$ cat config.mk
export PLATFORM = asap7
export DESIGN_NAME = mem_arbiter
export DESIGN_NICKNAME = d
export VERILOG_FILES = /design/src/rtl/mem_arbiter.sv
export SDC_FILE = /design/constraint.sdc
export NUM_CORES = 1
export LEC_CHECK = 0
export BUFFER_PORTS_ARGS = -buffer_cell BUFx2_ASAP7_75t_R
export CAP_MARGIN = 20
export CORE_MARGIN = 2
export CORE_UTILIZATION = 55
export CORNER = BC
export CTS_BUF_LIST = BUFx4_ASAP7_75t_R BUFx8_ASAP7_75t_R BUFx16f_ASAP7_75t_R
export CTS_CLUSTER_SIZE = 25
export DETAILED_ROUTE_END_ITERATION = 6
export GPL_ROUTABILITY_DRIVEN = 0
export PLACE_DENSITY = 0.89
export SYNTH_ARGS = -nofsm -noshare
export SYNTH_HDL_FRONTEND = slang
export SYNTH_SLANG_ARGS = --single-unit
$ cat constraint.sdc
# times in ps, capacitances in fF
create_clock -name clk -period 531 [get_ports clk]
set_input_delay 53.1 -clock clk [delete_from_list [all_inputs] [get_ports clk]]
set_output_delay 53.1 -clock clk [all_outputs]
set_load 5 [all_outputs]
$ cat src/rtl/mem_arbiter.sv
// Two-requester (CPU / host) arbiter and wait-state sequencer for the single-port main memory.
// Optional access statistics are compiled in with the ARB_STATS_EN macro.
`timescale 1ns/1ps
module mem_arbiter #(
  parameter int AW        = 16,
  parameter int DW        = 8,
  parameter int WAIT      = 1,
  parameter int HOST_PRIO = 0
) (
  input  logic          clk,
  input  logic          rst,
  input  logic          cpu_req,
  input  logic          cpu_we,
  input  logic [AW-1:0] cpu_addr,
  input  logic [DW-1:0] cpu_wdata,
  output logic [DW-1:0] cpu_rdata,
  output logic          cpu_ready,
  input  logic          host_req,
  input  logic          host_we,
  input  logic [AW-1:0] host_addr,
  input  logic [DW-1:0] host_wdata,
  output logic [DW-1:0] host_rdata,
  output logic          host_ready,
  output logic [AW-1:0] mem_addr,
  output logic [DW-1:0] mem_wdata,
  input  logic [DW-1:0] mem_rdata,
  output logic          mem_read,
  output logic          mem_write,
  output logic [1:0]    grant,
`ifdef ARB_STATS_EN
  output logic [15:0]   cpu_cnt,
  output logic [15:0]   host_cnt,
  output logic [15:0]   conflict_cnt,
`endif
  output logic          busy
);

  if (WAIT < 32'sd1 || WAIT > 32'sd7) begin : g_wait_check
    $error("mem_arbiter: WAIT=%0d is outside the legal range 1..7", WAIT);
  end

  typedef enum logic [1:0] {
    S_IDLE   = 2'd0,
    S_ACCESS = 2'd1,
    S_DONE   = 2'd2
  } state_t;

  localparam logic [2:0] WAIT_M1 = 3'(WAIT - 1);

  state_t        state_r, state_s;
  logic [2:0]    cnt_r, cnt_s;
  logic          we_r, we_s;
  logic          last_host_r, last_host_s;
  logic          win_host_s;
  logic [AW-1:0] mem_addr_s;
  logic [DW-1:0] mem_wdata_s, cpu_rdata_s, host_rdata_s;
  logic          mem_read_s, mem_write_s, cpu_ready_s, host_ready_s, busy_s;
  logic [1:0]    grant_s;

  // Arbitration winner: host on fixed priority, otherwise whoever did not win last time
  always_comb begin
    win_host_s = 1'b0;
    if (cpu_req && host_req) begin
      win_host_s = (HOST_PRIO != 32'sd0) ? 1'b1 : ~last_host_r;
    end else begin
      win_host_s = host_req;
    end
  end

  // State register
  always_ff @(posedge clk) begin
    if (rst) begin
      state_r <= S_IDLE;
    end else begin
      state_r <= state_s;
    end
  end

  // Next-state logic
  always_comb begin
    state_s = state_r;
    case (state_r)
      S_IDLE: begin
        if (cpu_req || host_req) begin
          state_s = S_ACCESS;
        end else begin
          state_s = S_IDLE;
        end
      end
      S_ACCESS: begin
        if (cnt_r == 3'd0) begin
          state_s = S_DONE;
        end else begin
          state_s = S_ACCESS;
        end
      end
      S_DONE:  state_s = S_IDLE;
      default: state_s = S_IDLE;
    endcase
  end

  // Output logic: next values of every registered output and of the access context
  always_comb begin
    mem_addr_s   = mem_addr;
    mem_wdata_s  = mem_wdata;
    cpu_rdata_s  = cpu_rdata;
    host_rdata_s = host_rdata;
    we_s         = we_r;
    last_host_s  = last_host_r;
    cnt_s        = cnt_r;
    grant_s      = grant;
    busy_s       = busy;
    mem_read_s   = mem_read;
    mem_write_s  = mem_write;
    cpu_ready_s  = 1'b0;
    host_ready_s = 1'b0;
    case (state_r)
      S_IDLE: begin
        if (cpu_req || host_req) begin
          if (win_host_s) begin
            mem_addr_s  = host_addr;
            mem_wdata_s = host_wdata;
            we_s        = host_we;
            grant_s     = 2'b10;
          end else begin
            mem_addr_s  = cpu_addr;
            mem_wdata_s = cpu_wdata;
            we_s        = cpu_we;
            grant_s     = 2'b01;
          end
          last_host_s = win_host_s;
          cnt_s       = WAIT_M1;
          busy_s      = 1'b1;
          mem_read_s  = ~we_s;
          mem_write_s = we_s;
        end else begin
          grant_s     = 2'b00;
          busy_s      = 1'b0;
          mem_read_s  = 1'b0;
          mem_write_s = 1'b0;
        end
      end
      S_ACCESS: begin
        if (cnt_r == 3'd0) begin
          mem_read_s  = 1'b0;
          mem_write_s = 1'b0;
          // Read data is taken on the last strobed cycle; writes leave rdata alone
          if (grant[1]) begin
            host_ready_s = 1'b1;
            if (!we_r) begin
              host_rdata_s = mem_rdata;
            end else begin
              host_rdata_s = host_rdata;
            end
          end else begin
            cpu_ready_s = 1'b1;
            if (!we_r) begin
              cpu_rdata_s = mem_rdata;
            end else begin
              cpu_rdata_s = cpu_rdata;
            end
          end
        end else begin
          cnt_s = cnt_r - 3'd1;
        end
      end
      S_DONE: begin
        grant_s = 2'b00;
        busy_s  = 1'b0;
      end
      default: begin
        grant_s     = 2'b00;
        busy_s      = 1'b0;
        mem_read_s  = 1'b0;
        mem_write_s = 1'b0;
      end
    endcase
  end

  // Output and access-context registers
  always_ff @(posedge clk) begin
    if (rst) begin
      mem_addr    <= '0;
      mem_wdata   <= '0;
      cpu_rdata   <= '0;
      host_rdata  <= '0;
      mem_read    <= 1'b0;
      mem_write   <= 1'b0;
      cpu_ready   <= 1'b0;
      host_ready  <= 1'b0;
      grant       <= 2'b00;
      busy        <= 1'b0;
      we_r        <= 1'b0;
      cnt_r       <= 3'd0;
      last_host_r <= 1'b1;
    end else begin
      mem_addr    <= mem_addr_s;
      mem_wdata   <= mem_wdata_s;
      cpu_rdata   <= cpu_rdata_s;
      host_rdata  <= host_rdata_s;
      mem_read    <= mem_read_s;
      mem_write   <= mem_write_s;
      cpu_ready   <= cpu_ready_s;
      host_ready  <= host_ready_s;
      grant       <= grant_s;
      busy        <= busy_s;
      we_r        <= we_s;
      cnt_r       <= cnt_s;
      last_host_r <= last_host_s;
    end
  end

`ifdef ARB_STATS_EN
  // Saturating completion and conflict counters
  always_ff @(posedge clk) begin
    if (rst) begin
      cpu_cnt      <= 16'd0;
      host_cnt     <= 16'd0;
      conflict_cnt <= 16'd0;
    end else begin
      if (state_r == S_DONE && grant[0] && cpu_cnt != 16'hFFFF) begin
        cpu_cnt <= cpu_cnt + 16'd1;
      end
      if (state_r == S_DONE && grant[1] && host_cnt != 16'hFFFF) begin
        host_cnt <= host_cnt + 16'd1;
      end
      if (state_r == S_IDLE && cpu_req && host_req && conflict_cnt != 16'hFFFF) begin
        conflict_cnt <= conflict_cnt + 16'd1;
      end
    end
  end
`endif

endmodule
==> run metrics, run 1 <==
status completed; largest net degree at the start of global routing 51; register area share after synthesis 41.1%; Antenna Nets Post-Route 0; share of layout cells above drive strength 1 56.3%; Crit. Startpoint last_host_r$_SDFFE_PP1P_; Comb power frac 30.9%; die area 152 um2; commonest non-fill, non-tap cell in the layout BUFx2; # H-tree levels 2; Hold WC Path Type in -> reg; fmax 4.03 GHz; Synth async-reset ratio 0%; drt first pass iters 4; I/O Pins 109; P_int 253 uW; P_leak 0.0277 uW; # hold bufs at CTS 0; Buffers on Ports 108; Mapped Nets 368; RSZ-0062 raised after global routing no; Worst Tran Pin Value 144 ps; post-cts sizing count 0; Clock Skew 3.01 ps; critical-path cell list INVx1 -> AO21x1 -> AO211x2 -> OA211x2; hold slack 15.9 ps; Vias 2961; Via density 6.47; Slew HR 55.1%; vias in the first global route 2802; n_diodes 0; FF+latch count, synth 54; Worst-path clk slew 22 ps; cells on worst reg2reg path 4; FF-to-FF Start last_host_r$_SDFFE_PP1P_; DR iter-0 viols 99; pwr/cell area 8010 mW/mm2; Setup TNS 0 ps; CP max FO 28; GRT overflow 0; Syn Area/Cell 0.125 um2; crit path to we_r$_SDFFE_PP0P_; Main synth FF type DFFHQNx1; Setup Fix Bufs, Post-CTS 0; highest-count cells in the layout ignoring fill and taps 108 x BUFx2, 54 x INVx1, 54 x DFFHQNx1; CP startpoint kind register; cts bufs inserted 5; Reg power frac 48.3%; root buffer cell BUFx4; sw power 120 uW; CP Data Arrival Time 286 ps; Final min period 248 ps; Routed wire per std cell 1.93 um; Longest Clk Path Bufs 2; total power 373 uW; setup slack, reg-to-reg 283 ps; worst skew pair latency 44 ps; Mapped Area 38.3 um2; Setup crit end kind register; final WL 882 um; Req. time, crit path 569 ps; first-pass GRT wire length 1370 um; die span in x 12.3 um; period utilization 46.7%; worst flop-to-flop path endpoint we_r$_SDFFE_PP0P_; Core ar. 66.9 um2; Syn Inst Count 306; Switching Share 32.1%; DPL Wire Length 696 um; die height 12.3 um; max-cap violations 0; final hold vios 0; VDD IR max 2.19 mV; setup violators final 0; Initial Util 57.3%; drt drc 0; Final nets 459; YS warnings 1; CTS tree built; slowest CP cell DFFHQNx1; Tot GR Track Use 6.86%; Area Overhead vs Synth 21.4%; Max stage delay on crit path 80 ps; Clock Power Share 20.8%; clk sinks 54; Slew Limit Fails 0; kind of critical path reg -> reg; # rows 30; Synth cell types 26
## sequential cells by signal (all words and copies together), names as in the netlist, 2 cells and up
register	flops
cpu_rdata	8
mem_wdata	8
host_rdata	8
state_r	2
cnt_r	3
grant	2
mem_addr	16
## final cells by class
class | count | area (um2)
multi-input cells | 172 | 17.8
clock buffers | 5 | 0.510
clock inverters | 3 | 0.248
flip-flops and latches | 54 | 15.7
repair buffers | 109 | 8.11
inverters | 55 | 2.42
well taps | 60 | 1.75
fillers | 385 | 20.4
## layer usage
layer  wire (um)  share of wire (%)  up-vias  GRT usage, %
M7             0                  0        -             0
M6             0                  0        0             0
M5            47                5.3        0          2.51
M4           141                 16       49          5.13
M3           393                 45      208          13.2
M2           300                 34     1489          12.9
M1             -                  -     1215             -
## critical path: cells and delay by family, from the launching register on
kind	cells	cell delay, ps
DFF	1	80
AOI/OAI and AO/OA	3	130
buffers and inverters	1	28
## logic make-up (layout without fill, tap and decap cells)
group	count (synthesis)	in the layout	synth area share, %
AOI/OAI and AO/OA	127	127	35.2
buffers and inverters	80	172	12.6
DFF	54	54	41.1
and+or+nand+nor	45	45	11.2
## through the flow
| step | worst slack (ps) | instances | area (um2) | utilization, % |
|---|---|---|---|---|
| after floorplan | 357 | 306 | 38.3 | - |
| after global placement | 274 | 449 | 45.6 | 68.1 |
| after detailed placement | 271 | 449 | 45.6 | 68.1 |
| after CTS | 284 | 457 | 46.3 | 69.2 |
| after global routing | 273 | 458 | 46.6 | 69.6 |
| final | 283 | 458 | 46.6 | 69.6 |
## how the worst min path moves through the flow
stage / endpoint / startpoint / depth (start not counted)
global placement: mem_read$_SDFFE_PP0P_ / mem_read$_SDFFE_PP0P_ / 3
global route: mem_read$_SDFFE_PP0P_ / rst / 2
floorplan: mem_read$_SDFFE_PP0P_ / rst / 1
detailed placement: mem_read$_SDFFE_PP0P_ / mem_read$_SDFFE_PP0P_ / 3
CTS: mem_read$_SDFFE_PP0P_ / rst / 2
finish: mem_read$_SDFFE_PP0P_ / rst / 2
## power groups by stage
stage | Sequential, uW | Combinational, uW | Clock, uW
after floorplan | 183 | 92.4 | 0
after global placement | 186 | 115 | 0
after detailed placement | 186 | 116 | 0
after CTS | 180 | 116 | 78.2
after global routing | 181 | 120 | 81.8
final | 180 | 115 | 77.6
## synth_stat cells (2+ instances only)
master / n / area (um2)
NOR2x1: 2 / 0.175
BUFx12f: 2 / 0.525
AND4x1: 2 / 0.204
OA21x2: 51 / 5.21
OR2x2: 2 / 0.175
OR5x1: 2 / 0.233
BUFx3: 4 / 0.350
BUFx6f: 2 / 0.292
INVx1: 54 / 2.36
AO21x1: 26 / 2.27
DFFHQNx1: 54 / 15.7
OA211x2: 42 / 4.90
NAND2x1: 22 / 1.92
AND2x2: 6 / 0.525
AND3x1: 6 / 0.525
BUFx2: 17 / 1.24
AO32x1: 3 / 0.350
(Power assumes the default switching activity.)
==> run 2, diff against run 1 <==
--- a/config.mk
+++ b/config.mk
@@ -8,13 +8,13 @@
 export BUFFER_PORTS_ARGS = -buffer_cell BUFx2_ASAP7_75t_R
 export CAP_MARGIN = 20
 export CORE_MARGIN = 2
-export CORE_UTILIZATION = 55
+export CORE_UTILIZATION = 51
 export CORNER = BC
 export CTS_BUF_LIST = BUFx4_ASAP7_75t_R BUFx8_ASAP7_75t_R BUFx16f_ASAP7_75t_R
 export CTS_CLUSTER_SIZE = 25
 export DETAILED_ROUTE_END_ITERATION = 6
 export GPL_ROUTABILITY_DRIVEN = 0
-export PLACE_DENSITY = 0.89
+export PLACE_DENSITY = 0.84
 export SYNTH_ARGS = -nofsm -noshare
 export SYNTH_HDL_FRONTEND = slang
 export SYNTH_SLANG_ARGS = --single-unit
==> constraint.sdc (replaced) <==
# times in ps, capacitances in fF
create_clock -name clk -period 240 [get_ports clk]
set_input_delay 24 -clock clk [delete_from_list [all_inputs] [get_ports clk]]
set_output_delay 24 -clock clk [all_outputs]
set_load 5 [all_outputs]
==> run 2 against run 1 <==
Against the previous run:
- register-to-register slack got worse by 250 ps
- first-iteration DRC count shrank 19%
- sequential power up 120%
- hold slack got worse by 15 ps
- design area up 3.3%
- maximum frequency up 23%
- via count grew 4.0%
- worst setup slack lost 250 ps
- total power increased by 140%
- clock skew is 0.32 ps higher
==> run metrics, run 2 (synthesized netlist as in run 1, its figures left out) <==
status completed; pwr/cell area 18300 mW/mm2; Via density 6.47; # H-tree levels 2; critical-path cell list INVx1 -> OR5x1 -> NAND2x1 -> OA211x2; Routed wire per std cell 1.97 um; Antenna Nets Post-Route 0; Slew Limit Fails 0; max-cap violations 0; Clock Skew 3.33 ps; Hold Path Depth 3; Worst Tran Pin Value 97.2 ps; FF-to-FF Start state_r[1]$_SDFF_PP0_; highest-count cells in the layout ignoring fill and taps 118 x BUFx2, 54 x INVx1, 54 x DFFHQNx1; die height 12.7 um; worst hold start cpu_wdata[7]; WL M3 389 um; largest reg by FF count mem_addr; n_diodes 0; cts bufs inserted 5; VDD IR max 5.49 mV; RSZ-0062 raised after global routing no; Initial Util 53.4%; P_leak 0.0288 uW; cells on worst reg2reg path 4; Setup crit end kind register; max FFs per register 16; Max stage delay on crit path 71 ps; Longest Clk Path Bufs 2; GRT overflow 0; Final nets 475; Hold EP mem_wdata[7]$_SDFFE_PP0P_; share of layout cells above drive strength 1 58.0%; M2 wire length 338 um; commonest non-fill, non-tap cell in the layout BUFx2; DPL Wire Length 742 um; root buffer cell BUFx4; clk sinks 54; DR iter-0 viols 80; worst flop-to-flop path endpoint cpu_rdata[5]$_SDFFE_PP0P_; Slew HR 69.6%; Buffers on Ports 108; Area Overhead vs Synth 25.4%; Final min period 202 ps; die span in x 12.7 um; setup violators final 0; Tot GR Track Use 6.82%; fmax 4.94 GHz; worst skew pair latency 45 ps; Setup TNS 0 ps; kind of critical path reg -> reg; Worst-path clk slew 23 ps; I/O Pins 109; dpl ws 37.0 ps; vias in the first global route 2979; Req. time, crit path 277 ps; Vias 3078; slowest CP cell OR5x1; CP startpoint kind register; final hold vios 0; M4 routed WL 135 um; setup slack, reg-to-reg 38 ps; largest net degree at the start of global routing 27; Hold WC Path Type in -> reg; period utilization 84.3%; Core ar. 71.9 um2; CTS tree built; worst setup margin 37.6 ps; CP Data Arrival Time 239 ps; die area 161 um2; final WL 937 um; CP max FO 16; drt first pass iters 4; # rows 31; post-cts sizing count 0; first-pass GRT wire length 1460 um; drt drc 0
## run 2: changes by cell type in the layout (fill, tap and decap cells not counted), sizes merged
cell,previous run,this run
BUF,114,132
INV,58,56
## run 2: cell type report
cell class	count	area, um2
Inverter	55	2.42
Tap cell	62	1.81
Clock buffer	7	1.01
Clock inverter	1	0.0583
Timing Repair Buffer	125	9.27
Fill cell	391	23.8
Multi-Input combinational cell	172	17.8
Sequential cell	54	15.7
## run 2: worst max path at each step
stage	depth (start not counted)	to	slack [ps]	startpoint
after global routing	4	host_rdata[4]$_SDFFE_PP0P_	31	state_r[1]$_SDFF_PP0_
after CTS	4	cpu_rdata[5]$_SDFFE_PP0P_	39	state_r[1]$_SDFF_PP0_
after detailed placement	4	cpu_rdata[2]$_SDFFE_PP0P_	37	state_r[1]$_SDFF_PP0_
final	4	cpu_rdata[5]$_SDFFE_PP0P_	38	state_r[1]$_SDFF_PP0_
after floorplan	6	host_rdata[0]$_SDFFE_PP0P_	66	cnt_r[0]$_SDFFE_PP0P_
after global placement	4	cpu_rdata[4]$_SDFFE_PP0P_	40	state_r[1]$_SDFF_PP0_
## run 2: repair_timing
| item | in CTS | in global routing |
|---|---|---|
| hold buffers | 10 | 0 |
| hold endpoints to repair | 18 | 0 |
| setup buffers | 0 | 0 |
## run 2: report_power, final
part           total (uW)  internal [uW]  leakage [uW]  switching (uW)
registers             396            381       0.00872            15.0
logic                 266            126        0.0192             140
clock network         218            108      0.000892             110
total                 879            614        0.0288             265
## run 2: stage by stage
step                      instance area, um2  hold slack (ps)  cells  power (uW)  util, %
final                                   48.1             1.29    476         879     66.9
after global routing                    48.1             1.93    476         901     66.9
after CTS                               48.1             2.23    476         882     66.9
after detailed placement                46.3             36.6    458         672     64.4
after global placement                  46.3             36.2    458         669     64.4
after floorplan                         38.3             18.7    306         610        -
## run 2: metal layers
layer,global-route usage [%],share of wire [%]
M2,13.5,36
M3,12.1,42
M4,4.81,14
M5,3.40,7.9
M6,0,0
M7,0,0
## run 2: worst max-delay path: cells and delay by family, from the launching register on
family	cells	cell delay, ps
buffers and inverters	1	17
DFF	1	67
AOI/OAI and AO/OA	1	22
and+or+nand+nor	2	89
==> run 3, diff against run 2 <==
==> constraint.sdc (replaced) <==
# times in ps, capacitances in fF
create_clock -name clk -period 200 [get_ports clk]
set_input_delay 20 -clock clk [delete_from_list [all_inputs] [get_ports clk]]
set_output_delay 20 -clock clk [all_outputs]
set_load 5 [all_outputs]
==> run 3 against run 2 <==
Against the previous run:
- cell count is 2.1% higher
- wire length is 2.3% lower
- core utilization is 0.65 points higher
- maximum frequency is 18% higher
- global-route usage is 0.11 points lower
- clock skew hardly changed
- worst setup slack worse by 9.8 ps
- count of clock-buffer cells in the layout is 2 lower
- total power is 14% higher
- sequential share of layout area is 0.31 points lower
==> run metrics, run 3 (synthesized netlist as in run 1, its figures left out) <==
Slew Limit Fails 0; Setup TNS 0 ps; Initial Util 53.4%; Area Overhead vs Synth 26.6%; die span in x 12.7 um; Core ar. 71.9 um2; post-cts sizing count 0; Longest Clk Path Bufs 2; highest-count cells in the layout ignoring fill and taps 121 x BUFx2, 54 x INVx1, 54 x DFFHQNx1; VDD IR max 5.18 mV; crit path to cpu_rdata[1]$_SDFFE_PP0P_; kind of critical path reg -> reg; M4 routed WL 147 um; setup violators final 0; status completed; GRT overflow 0; Tot GR Track Use 6.71%; DPL Wire Length 729 um; Antenna Nets Post-Route 0; pwr/cell area 20700 mW/mm2; Slew HR 81.8%; WL M3 376 um; clk sinks 54; cts bufs inserted 5; Post-Layout Cell Count 486; Routed wire per std cell 1.88 um; largest reg by FF count mem_addr; FF-to-FF Start cnt_r[0]$_SDFFE_PP0P_; die area 161 um2; Req. time, crit path 238 ps; drt drc 0; Crit. Startpoint cnt_r[0]$_SDFFE_PP0P_; Hold WC Path Type in -> reg; slowest CP cell DFFHQNx1; setup slack, reg-to-reg 28 ps; Buffers on Ports 108; die height 12.7 um; Worst Tran Pin Value 58.3 ps; commonest non-fill, non-tap cell in the layout BUFx2; Setup Fix Bufs, Post-CTS 0; worst flop-to-flop path endpoint cpu_rdata[1]$_SDFFE_PP0P_; worst skew pair latency 45 ps; CP max FO 16; P_leak 0.0292 uW; # rows 31; critical-path cell list NAND3x2 -> OR5x1 -> BUFx3 -> NAND2x1 -> OA211x2; drt first pass iters 4; cells on worst reg2reg path 5; largest net degree at the start of global routing 32; Post-Place Cells 465; filler cell count 390; I/O Pins 109; Clock Skew 3.38 ps; Setup crit end kind register; period utilization 86.1%; Final nets 485; RSZ-0062 raised after global routing no; # H-tree levels 2; max FFs per register 16; share of layout cells above drive strength 1 59.0%; first-pass GRT wire length 1440 um; # hold bufs at CTS 12; FF+latch area 15.7 um2; root buffer cell BUFx4; final hold vios 0; final WL 915 um; fmax 5.81 GHz; Max stage delay on crit path 58 ps; Worst-path clk slew 23 ps; max-cap violations 0; Final min period 172 ps; Via density 6.44; n_diodes 0; DR iter-0 viols 70; vias in the first global route 2966; Multi-input gate area 17.8 um2; M2 wire length 330 um; CP startpoint kind register; CTS tree built; CP Data Arrival Time 211 ps; Vias 3128
## run 3: changes by cell type in the layout (fill, tap and decap cells not counted), sizes merged
cell and change:
BUF +8, INV +2
## run 3: cell type report
class,count,area share (%)
flip-flops and latches,54,32.4
inverters,55,4.98
multi-input cells,172,36.6
well taps,62,3.72
clock inverters,3,0.511
repair buffers,135,20.7
clock buffers,5,1.05
## run 3: power by group
group / total, uW / internal (uW) / leakage [uW] / switching, uW
clock network: 208 / 70.5 / 0.000560 / 138
logic: 324 / 155 / 0.0199 / 169
registers: 474 / 457 / 0.00872 / 17.3
total: 1010 / 683 / 0.0292 / 324
## run 3: how the worst min path moves through the flow
| stage | startpoint | to | slack [ps] | cells past startpoint |
|---|---|---|---|---|
| after detailed placement | rst | mem_read$_SDFFE_PP0P_ | 34 | 2 |
| final | cpu_wdata[0] | mem_wdata[0]$_SDFFE_PP0P_ | 1 | 3 |
| after CTS | cpu_wdata[1] | mem_wdata[1]$_SDFFE_PP0P_ | 0.7 | 3 |
| after global routing | cpu_addr[2] | mem_addr[2]$_SDFFE_PP0P_ | 0.2 | 3 |
| after global placement | rst | mem_read$_SDFFE_PP0P_ | 33 | 2 |
| after floorplan | rst | mem_read$_SDFFE_PP0P_ | 15 | 1 |
## run 3: layer usage
layer / part of all wire, % / vias to the layer above / GRT usage, %
M7: 0 / - / 0
M6: 0 / 0 / 0
M5: 6.7 / 0 / 2.90
M4: 16 / 57 / 5.20
M3: 41 / 231 / 11.7
M2: 36 / 1573 / 13.5
M1: - / 1267 / -
## run 3: per-stage QoR
| step | util (%) | area, um2 | hold WS [ps] | power (uW) | setup slack (ps) |
|---|---|---|---|---|---|
| after floorplan | - | 38.3 | 14.7 | 732 | 25.9 |
| final | 67.6 | 48.6 | 0.960 | 1010 | 27.8 |
| after detailed placement | 65.2 | 46.8 | 33.8 | 809 | 24.6 |
| after global placement | 65.2 | 46.8 | 33.1 | 807 | 28.4 |
| after global routing | 67.6 | 48.6 | 0.225 | 1040 | 17.1 |
| after CTS | 67.5 | 48.5 | 0.655 | 1010 | 27.9 |
## run 3: critical path, delay by kind of cell, from the launching register on
family          cells  cell delay (ps)
simple gates        3               60
compound gates      1               20
flops               1               58
buf+inv             1               25
